**config.mk**
```make
export PLATFORM = asap7
export DESIGN_NAME = uart_rx
export DESIGN_NICKNAME = d
export VERILOG_FILES = /design/src/rtl/uart_pkg.sv /design/src/rtl/uart_sync2.sv /design/src/rtl/uart_rx.sv
export SDC_FILE = /design/constraint.sdc
export NUM_CORES = 1
export LEC_CHECK = 0
export BUFFER_PORTS_ARGS = -buffer_cell BUFx3_ASAP7_75t_R
export CAP_MARGIN = 0
export CORE_MARGIN = 3
export CORE_UTILIZATION = 59
export CORNER = WC
export CTS_CLUSTER_SIZE = 30
export DETAILED_ROUTE_END_ITERATION = 10
export PLACE_DENSITY = 0.89
export SYNTH_ARGS = -nofsm -noshare
export SYNTH_HDL_FRONTEND = slang
export SYNTH_SLANG_ARGS = --single-unit
```
**constraint.sdc**
```tcl
# times in ps, capacitances in fF
create_clock -name clk -period 620 [get_ports clk]
set_input_delay 62 -clock clk [delete_from_list [all_inputs] [get_ports clk]]
set_output_delay 62 -clock clk [all_outputs]
set_load 2 [all_outputs]
```
**src/rtl/uart_pkg.sv**
```systemverilog
// uart_pkg: receiver state encoding and default frame constants.
package uart_pkg;
  localparam int CLKS_PER_BIT_DEF = 10;
  localparam int DATA_BITS_DEF = 8;
  typedef enum logic [2:0] {IDLE, START, DATA, PARITY, STOP} rx_state_t;
endpackage

```
**src/rtl/uart_sync2.sv**
```systemverilog
// uart_sync2: two-flop synchronizer with configurable reset value.
module uart_sync2 #(
  parameter logic RST_VAL = 1'b1
) (
  input  logic clk,
  input  logic rst,
  input  logic d,
  output logic q
);
  logic meta;
  always_ff @(posedge clk) begin
    if (rst) begin
      meta <= RST_VAL;
      q <= RST_VAL;
    end else begin
      meta <= d;
      q <= meta;
    end
  end
endmodule

```
**src/rtl/uart_rx.sv**
```systemverilog
// uart_rx: UART receiver with valid/ready output and sticky overrun.
// Define UART_RX_PARITY_EN to expect one even-parity bit after the data bits.
module uart_rx
  import uart_pkg::*;
#(
  parameter int CLKS_PER_BIT = CLKS_PER_BIT_DEF,
  parameter int DATA_BITS = DATA_BITS_DEF
) (
  input  logic                 clk,
  input  logic                 rst,
  input  logic                 RXD,
  output logic [DATA_BITS-1:0] rx_data,
  output logic                 rx_valid,
  input  logic                 rx_ready,
  output logic                 frame_err,
  output logic                 overrun,
  output logic                 parity_err
);
  localparam logic [15:0] HALF = 16'(CLKS_PER_BIT / 2 - 1);
  localparam logic [15:0] FULL = 16'(CLKS_PER_BIT - 1);
  localparam logic [3:0] LAST = 4'(DATA_BITS - 1);
`ifdef UART_RX_PARITY_EN
  localparam rx_state_t AFTER_DATA = PARITY;
`else
  localparam rx_state_t AFTER_DATA = STOP;
`endif
  rx_state_t state, state_d;
  logic rxd_s, rxd_q, tick, stop, good, par_bad;
  logic [15:0] cnt;
  logic [3:0] bit_cnt;
  logic [DATA_BITS-1:0] shift;

  uart_sync2 #(.RST_VAL(1'b1)) u_sync (.clk(clk), .rst(rst), .d(RXD), .q(rxd_s));

  // START waits half a bit to land mid-bit; later samples are a full bit apart
  assign tick = cnt == (state == START ? HALF : FULL);
  assign stop = state == STOP && tick;
  assign good = stop && rxd_s && !par_bad;

  always_comb begin
    state_d = state;
    case (state)
      IDLE:    state_d = rxd_q && !rxd_s ? START : IDLE;
      START:   state_d = tick ? (rxd_s ? IDLE : DATA) : START;
      DATA:    state_d = tick && bit_cnt == LAST ? AFTER_DATA : DATA;
      PARITY:  state_d = tick ? STOP : PARITY;
      STOP:    state_d = tick ? IDLE : STOP;
      default: state_d = IDLE;
    endcase
  end

  always_ff @(posedge clk) begin
    if (rst) begin
      state <= IDLE;
      rxd_q <= 1'b1;
      cnt <= '0;
      bit_cnt <= '0;
      shift <= '0;
      rx_data <= '0;
      rx_valid <= 1'b0;
      frame_err <= 1'b0;
      overrun <= 1'b0;
    end else begin
      state <= state_d;
      rxd_q <= rxd_s;
      cnt <= state == IDLE || tick ? '0 : cnt + 16'd1;
      bit_cnt <= state == IDLE ? '0 : bit_cnt + 4'(state == DATA && tick);
      if (state == DATA && tick) shift <= {rxd_s, shift[DATA_BITS-1:1]};
      frame_err <= stop && !rxd_s;
      if (good) begin
        rx_data <= shift;
        rx_valid <= 1'b1;
        overrun <= overrun || (rx_valid && !rx_ready);
      end else if (rx_ready) begin
        rx_valid <= 1'b0;
      end
    end
  end

`ifdef UART_RX_PARITY_EN
  // par_bad is 1 when data plus parity bit hold an odd number of ones
  always_ff @(posedge clk) begin
    if (rst) begin
      par_bad <= 1'b0;
      parity_err <= 1'b0;
    end else begin
      if (state == PARITY && tick) par_bad <= ^{shift, rxd_s};
      parity_err <= stop && par_bad;
    end
  end
`else
  assign par_bad = 1'b0;
  assign parity_err = 1'b0;
`endif
endmodule

```
==> results of run 1 <==
-- sequential cells by signal, indices dropped and copies added, names as in the netlist --
| register | count |
|---|---|
| bit_cnt | 4 |
| cnt | 16 |
| frame_err | 1 |
| overrun | 1 |
| rx_data | 8 |
| rx_valid | 1 |
| rxd_q | 1 |
| shift | 8 |
| state | 3 |
| u_sync.meta | 1 |
| u_sync.q | 1 |
-- area by class of cell --
type | instances | area share (%)
sequential | 45 | 42.2
clock buffer | 7 | 2.96
multi-input combinational | 127 | 40.9
tap | 50 | 4.69
inverter | 30 | 4.22
timing repair buffer | 17 | 4.65
tie | 1 | 0.141
clock inverter | 1 | 0.235
-- timing repair --
action                                 CTS  global route
hold buffers                             2             1
endpoints found under the hold margin    2             1
setup endpoints to repair                0             0
-- Yosys cell counts (5+ instances only) --
cell / n
NOR2x1: 5
AND2x2: 7
OR3x1: 6
INVx1: 30
OA211x2: 19
BUFx2: 24
NAND2x1: 31
AND4x1: 5
DFFHQNx1: 45
AND3x1: 20
OR2x2: 5
-- layer usage --
metal / share of wire, % / wire length [um] / vias to the layer above / global-route usage (%)
M7: 0 / 0 / - / 0
M6: 0 / 0 / 0 / 0
M5: 3.7 / 15 / 0 / 1.23
M4: 6.7 / 27 / 17 / 1.33
M3: 48 / 195 / 55 / 5.73
M2: 41 / 167 / 894 / 6.20
M1: - / - / 734 / -
-- critical path, cell delays in order (launching register included) --
cell and delay (ps):
DFFHQNx1 124, OR5x1 98, OR5x1 113, OR5x1 84
XOR2x2 54, AND2x4 26
-- power groups by stage --
stage / Sequential [uW] / Combinational (uW) / Clock (uW)
6_report: 68.0 / 2.72 / 43.9
5_1_grt: 68.1 / 2.85 / 46.3
4_1_cts: 68.0 / 2.62 / 44.1
3_5_place_dp: 70.9 / 2.45 / 0
3_3_place_gp: 70.9 / 2.45 / 0
2_1_floorplan: 70.8 / 2.30 / 0
-- worst paths after layout --
check,start,to,slack [ps]
worst max-delay path,cnt[0],cnt[15],100
worst min-delay path,rx_ready,rx_valid,11
worst max register to register,cnt[0],cnt[15],100
worst min register to register,u_sync.meta,u_sync.q,68
-- metrics by stage --
| step | instance area, um2 | total power, uW |
|---|---|---|
| after global routing | 31.1 | 117 |
| after CTS | 31.0 | 115 |
| after global placement | 29.9 | 73.3 |
| final | 31.1 | 115 |
| after floorplan | 29.3 | 73.1 |
| after detailed placement | 29.9 | 73.3 |
-- cells in the final DEF, fill, tap and decap left out --
cell type   n
NAND3x1     1
AO21x1      3
BUFx4f      1
NOR2x1      5
AND5x1      1
OR4x1       4
AOI21x1     3
XOR2x2      4
NAND2x1    31
DFFHQNx1   45
OR2x2       5
AND2x2      7
OA211x2    19
OA21x2      3
BUFx3      14
OR3x1       6
OAI21x1     4
XNOR2x2     1
INVx3       1
AND4x1      5
AO22x1      1
BUFx2       8
INVx1      30
BUFx24      1
AND3x1     20
AND2x4      1
TIELOx1     1
OR5x1       3
-- kinds of logic after synthesis --
group                     synth area share (%)
DFF                                       44.7
xor gates and xnor gates                  2.73
AOI/OAI and AO/OA                         12.7
other                                    0.149
and+or+nand+nor                           27.8
buffers and inverters                     11.8
==> flow_summary.ini, run 1 <==
[status]
outcome = finished, final reports clean

[timing]
tns_ps = 0
hold_viol_final = 0
slew_violations = 0
fin_ws_ps = 99.8
fin_crit_ps = 520
worst_hold_slack_ps = 11.2
setup_viol = 0
worst_slew_pin_slew_ps = 203
rsz0062_at_grt = false
skew_ps = 9.39
finalCritPeriodShare_pct = 83.9
maxSlewHeadroom_pct = 36.6
timing.fmax_mhz = 1920

[critical_path]
startpoint_type = register
critPathKind = reg2reg
cp_max_fo = 8
reg2reg_depth = 5
cp.required_ps = 684
cp-end-kind = register
critPathArrivalTime_ps = 584

[detailed_routing]
drc_errors = 0
dr.pass1.iters = 3
num_vias = 1700
drt-wirelength-per-cell_um = 1.46
post_drt_via_cell_ratio = 6.12
dr.first_iter.drc_count = 56
totalWireLength_um = 405
ant_nets = 0

[clock_tree]
clk_pin_slew_worst_paths_ps = 65
clkLatencyLatePin_ps = 85
cts_resized = 0
cts_buffers = 5
cts_tree = done
cts_buffer_depth = 2
postCtsSetupRepairBufs = 0
htree_levels = 2
numClockSinks = 45
cts_root_buffer = BUFx2

[place]
hpwl_um = 289
gp_congestion = 0.495
port_buffers = 14
numPlacedInstances = 267
dp_slack_ps = 113

[die]
die_area_um2 = 170
start_util_pct = 61.9
die_x_um = 13.1
num_rows = 25
coreArea_um2 = 47.4
ioPinCount = 16
die_y_um = 13.1

[logic_synthesis]
synthFlopType = DFFHQNx1
ys_types = 26
synth_top_area_cell = DFFHQNx1
ys_seq_elements = 45
synthesis.area_um2 = 29.3
ys_seq_area_share_pct = 44.7
yosys-top-cells-area = DFFHQNx1, NAND2x1, OA211x2, AND3x1, BUFx2
synth_cells = 231
synth_warnings = 1
avgSynthCellArea_um2 = 0.127
ys_async_sr_fraction_pct = 0
synth_fp_nets = 235
synth_top_cell_area_share_pct = 44.7

[pwr]
seq_power_share_pct = 59.3
p_leak_uw = 0.417
ir_drop_uv = 927
p_switching_uw = 23.7
power_density_nw_per_um2 = 3690
clkPwrFrac_pct = 38.3
p_sw_share_pct = 20.7
combPwrFrac_pct = 2.4
power.internal_uw = 90.5

[finish]
n_antenna_cell = 0
syn_to_final_growth_pct = 5.91
n_fill_cell = 241
final_cells = 278
nNetsFinal = 231
drive_gt1_share_pct = 28.5
multi_input_area_um2 = 12.7
seq_area_um2 = 13.1
fin_util_pct = 65.6

[global_routing]
grt_pass1_wl_um = 672
grt_pass1_vias = 1604
grt-ovfl-total = 0
track_usage_pct = 2.98
grt_max_degree = 24

[hold_path]
hold_path_depth = 3
hp-class = in2reg

[run]
drv_cap = 0
No activity file was read; power rests on OpenSTA's default activity.
==> run 2: changes to the inputs <==
--- a/config.mk
+++ b/config.mk
@@ -8,11 +8,11 @@
 export BUFFER_PORTS_ARGS = -buffer_cell BUFx3_ASAP7_75t_R
 export CAP_MARGIN = 0
 export CORE_MARGIN = 3
-export CORE_UTILIZATION = 59
+export CORE_UTILIZATION = 54
 export CORNER = WC
 export CTS_CLUSTER_SIZE = 30
 export DETAILED_ROUTE_END_ITERATION = 10
-export PLACE_DENSITY = 0.89
+export PLACE_DENSITY = 0.86
 export SYNTH_ARGS = -nofsm -noshare
 export SYNTH_HDL_FRONTEND = slang
 export SYNTH_SLANG_ARGS = --single-unit
==> constraint.sdc (replaced) <==
# times in ps, capacitances in fF
create_clock -name clk -period 460 [get_ports clk]
set_input_delay 46 -clock clk [delete_from_list [all_inputs] [get_ports clk]]
set_output_delay 46 -clock clk [all_outputs]
set_load 2 [all_outputs]
==> run 2 against run 1 <==
Compared with the run above: register-to-register slack lost 84 ps; die area grew 4.9%; clock power grew 13%.
==> flow_summary.ini, run 2 (synthesized netlist as in run 1, its figures left out) <==
[clock_tree]
htree_levels = 2
cts_buffer_depth = 2
cts_root_buffer = BUFx2
clkLatencyLatePin_ps = 84
cts_tree = done
cts_buffers = 5
clk_pin_slew_worst_paths_ps = 60
numClockSinks = 45

[finish]
n_fill_cell = 264
multi_input_area_um2 = 12.7
seq_area_um2 = 13.1
mostFrequentLayoutCells = DFFHQNx1, NAND2x1, INVx1
reg.largest.list = cnt: 16 flops, rx_data: 8 flops, shift: 8 flops
nNetsFinal = 250
final_common_cell = DFFHQNx1
drive_gt1_share_pct = 34.0
n_antenna_cell = 0
largest_register_ffs = 16
top_register = cnt
syn_to_final_growth_pct = 10.4

[critical_path]
r2r_slack_ps = 16
critical_path.startpoint = cnt[4]
cp_max_fo = 5
r2r_end = cnt[11]
startpoint_type = register
r2r_start = cnt[4]
cp-end-kind = register
cp.required_ps = 524
critPathKind = reg2reg
reg2reg_depth = 6
cp-endpoint = cnt[11]
critPathArrivalTime_ps = 508

[timing]
skew_ps = 10.9
rsz0062_at_grt = false
worst_slew_pin_slew_ps = 121
slew_violations = 0
fin_crit_ps = 444
tns_ps = 0
timing.fmax_mhz = 2250
hold_viol_final = 0
maxSlewHeadroom_pct = 62.2
worst_hold_slack_ps = 13.3
setup_viol = 0
finalCritPeriodShare_pct = 96.5

[detailed_routing]
totalWireLength_um = 409
drc_errors = 0
dr.first_iter.drc_count = 74
ant_nets = 0
drt-wirelength-per-cell_um = 1.37
dr.pass1.iters = 4
num_vias = 1770
post_drt_via_cell_ratio = 5.92

[hold_path]
hp-class = in2reg

[global_routing]
grt-ovfl-total = 0
grtUsagem4_pct = 1.21
grt_pass1_vias = 1642
grt_max_degree = 23
gr-usage-m2_pct = 6.34
track_usage_pct = 2.96
m3_usage_pct = 5.66
top_usage_layer = M2
grt_pass1_wl_um = 709

[die]
ioPinCount = 16
die_area_um2 = 179
coreArea_um2 = 51.6
start_util_pct = 56.9
num_rows = 26
die_y_um = 13.4
die_x_um = 13.4

[run]
drv_cap = 0

[place]
port_buffers = 14
hpwl_um = 315
gp_congestion = 0.497

[status]
outcome = finished, final reports clean

[pwr]
p_leak_uw = 0.445
power_density_nw_per_um2 = 4480
ir_drop_uv = 1200
==> run 2: cell types whose count changed in the layout (fill, tap and decap cells not counted), sizes merged <==
cell  delta
BUF     +19
==> run 2: routing by layer <==
| layer | vias up | share of wire, % | wire [um] |
|---|---|---|---|
| M7 | - | 0 | 0 |
| M6 | 0 | 0 | 0 |
| M5 | 0 | 3.2 | 13 |
| M4 | 16 | 7.6 | 31 |
| M3 | 74 | 47 | 194 |
| M2 | 908 | 41 | 169 |
| M1 | 772 | - | - |
==> run 2: worst min path at each step <==
stage	from	endpoint	cells past startpoint
after floorplan	rst	state[2]	1
after global placement	rst	state[2]	2
after detailed placement	rst	state[2]	2
after CTS	rst	state[2]	4
after global routing	RXD	u_sync.meta	3
final	rst	state[2]	4
==> run 2: metrics by stage <==
step / cell area, um2 / setup WS, ps / power (uW) / util (%) / std cells
after floorplan: 29.3 / -26.8 / 98.3 / - / 231
after detailed placement: 31.2 / 19.4 / 99.1 / 60.6 / 286
after CTS: 32.3 / 11.1 / 145 / 62.7 / 298
after global routing: 32.4 / 0.424 / 149 / 62.8 / 299
after global placement: 31.2 / 24.6 / 99.1 / 60.6 / 286
final: 32.4 / 16.3 / 145 / 62.8 / 299
==> run 2: worst max-delay path, cell delays in order (launching register included) <==
cell      delay (ps)
DFFHQNx1          97
OR5x1             81
OR5x1             89
BUFx2             47
OR3x1             54
NAND2x1           19
AND3x1            38
==> run 2: cell type report <==
class                           instances  area share (%)
Multi-Input combinational cell        127            39.2
Clock inverter                          1           0.315
Tap cell                               52            4.68
Sequential cell                        45            40.5
Timing Repair Buffer                   36            8.96
Tie cell                                1           0.135
Inverter                               30            4.05
Clock buffer                            7            2.12
==> run 2: what timing repair did <==
item                                    4_1_cts  5_1_grt
hold buffers                                  4        0
resized for setup                             0        0
setup buffers                                 0        1
endpoints found under the hold margin         4        0
endpoints found under the setup margin        0        1
==> run 2: report_power, final <==
| part | internal (uW) | switching, uW |
|---|---|---|
| Sequential | 90.9 | 0.303 |
| Clock | 20.2 | 29.3 |
| Combinational | 1.79 | 2.18 |
==> run 3: changes to the inputs <==
--- a/config.mk
+++ b/config.mk
@@ -12,7 +12,9 @@
 export CORNER = WC
 export CTS_CLUSTER_SIZE = 30
 export DETAILED_ROUTE_END_ITERATION = 10
+export GPL_TIMING_DRIVEN = 0
 export PLACE_DENSITY = 0.86
+export RECOVER_POWER = 25
 export SYNTH_ARGS = -nofsm -noshare
 export SYNTH_HDL_FRONTEND = slang
 export SYNTH_SLANG_ARGS = --single-unit
==> run 3 against run 2 <==
Compared with the run above: global-route usage increased by 0.19 points; combinational power increased by 13%; first-iteration DRC count decreased by 18%; utilization increased by 4.2 points; via count increased by 10%; total power decreased by 6.7%; fmax decreased by 2.3%; count of clock-buffer cells in the layout unchanged; largest cell class unchanged; largest power group unchanged.
==> flow_summary.ini, run 3 (synthesized netlist as in run 1, its figures left out) <==
[die]
ioPinCount = 16
die_y_um = 13.4
start_util_pct = 56.9
die_x_um = 13.4
die_area_um2 = 179
num_rows = 26
coreArea_um2 = 51.6

[detailed_routing]
num_vias = 1953
drc_errors = 0
ant_nets = 0
dr.pass1.iters = 4
drt-wirelength-per-cell_um = 1.44
totalWireLength_um = 474
dr.first_iter.drc_count = 61
post_drt_via_cell_ratio = 5.94

[clock_tree]
cts_tree = done
htree_levels = 2
cts_buffers = 5
clkLatencyLatePin_ps = 80
clk_pin_slew_worst_paths_ps = 56
cts_buffer_depth = 2
numClockSinks = 45
cts_root_buffer = BUFx2

[timing]
setup_viol = 0
skew_ps = 7.73
finalCritPeriodShare_pct = 98.7
maxSlewHeadroom_pct = 79.1
timing.fmax_mhz = 2200
worst_hold_slack_ps = 16.7
hold_viol_final = 0
fin_ws_ps = 6.05
worst_slew_pin_slew_ps = 66.9
fin_crit_ps = 454
slew_violations = 0

[global_routing]
grt_pass1_vias = 1788
grt-ovfl-total = 0
track_usage_pct = 3.15
grt_pass1_wl_um = 769
grt_max_degree = 13

[critical_path]
critPathArrivalTime_ps = 514
cp.required_ps = 520
startpoint_type = register
critPathKind = reg2reg
cp_max_fo = 7
cp-end-kind = register

[place]
port_buffers = 14
dp_slack_ps = -41.3
gp_congestion = 0.512
hpwl_um = 328
numPlacedInstances = 297

[finish]
syn_to_final_growth_pct = 17.8
fin_util_pct = 67.1
n_antenna_cell = 0
reg.largest.list = cnt: 16 flops, rx_data: 8 flops, shift: 8 flops
drive_gt1_share_pct = 41.2
mostFrequentLayoutCells = BUFx2, DFFHQNx1, NAND2x1
largest_register_ffs = 16
final_cells = 329
nNetsFinal = 281
final_common_cell = BUFx2
top_register = cnt

[pwr]
p_leak_uw = 0.513
p_sw_share_pct = 21.1
clkPwrFrac_pct = 29.1
seq_power_share_pct = 67.4
combPwrFrac_pct = 3.6
power_density_nw_per_um2 = 3920
ir_drop_uv = 1080
power.internal_uw = 106
p_switching_uw = 28.6
power_uw = 135

[status]
outcome = finished, final reports clean

[hold_path]
hp-class = in2reg

[run]
drv_cap = 0
==> run 3: changes by cell type in the layout (fill, tap and decap cells not counted) <==
cell    before  now
BUFx2       26   57
INVx5        1    0
BUFx4f       1    2
BUFx3       14   12
BUFx6f       1    3
BUFx10       1    0
==> run 3: what timing repair did <==
action,4_1_cts,5_1_grt
pin swaps,5,6
hold buffers,3,1
setup buffers,13,11
endpoints found under the hold margin,3,1
endpoints found under the setup margin,26,22
gates resized for setup,6,0
==> run 3: routing by layer <==
| layer | wire length [um] | GRT usage (%) | vias to the layer above |
|---|---|---|---|
| M7 | 0 | 0 | - |
| M6 | 0 | 0 | 0 |
| M5 | 9 | 1.01 | 0 |
| M4 | 30 | 1.15 | 15 |
| M3 | 241 | 6.32 | 71 |
| M2 | 193 | 6.77 | 1034 |
| M1 | - | - | 833 |
==> run 3: layout make-up <==
cell class / count / area, um2
Buffer: 25 / 2.06
Clock buffer: 7 / 0.554
Fill cell: 266 / 17.0
Inverter: 30 / 1.31
Multi-Input combinational cell: 127 / 12.7
Sequential cell: 45 / 13.1
Tap cell: 52 / 1.52
Tie cell: 1 / 0.0437
Timing Repair Buffer: 42 / 3.27
==> run 3: power by group through the flow <==
| stage | combinational, uW | clock [uW] | sequential (uW) |
|---|---|---|---|
| finish | 4.84 | 39.4 | 91.2 |
| global route | 5.08 | 42.7 | 91.3 |
| CTS | 4.71 | 40.2 | 91.2 |
| detailed placement | 3.97 | 0 | 95.4 |
| global placement | 3.94 | 0 | 95.4 |
| floorplan | 2.99 | 0 | 95.3 |
==> run 3: final timing paths <==
check,end,slack [ps],cells past startpoint,from
hold / removal,u_sync.meta,17,3,RXD
setup reg to reg,rx_data[3],6,9,cnt[0]
setup / recovery,rx_data[3],6,9,cnt[0]
hold reg to reg,u_sync.q,67,1,u_sync.meta
==> run 3: per-stage QoR <==
stage / TNS (ps) / instance area, um2
4_1_cts: -50.0 / 33.8
3_5_place_dp: -414 / 32.1
3_3_place_gp: -420 / 32.1
5_1_grt: -6.11 / 34.6
2_1_floorplan: -44.5 / 29.3
6_report: 0 / 34.6
==> run 3: critical path, cell delays in order, from the launching register on <==
cell and delay (ps):
DFFHQNx1 91, BUFx6f 29, BUFx3 32, NOR2x1 21, OA211x2 61, OA211x2 70
BUFx2 41, NAND2x1 16, OA211x2 44, BUFx2 27
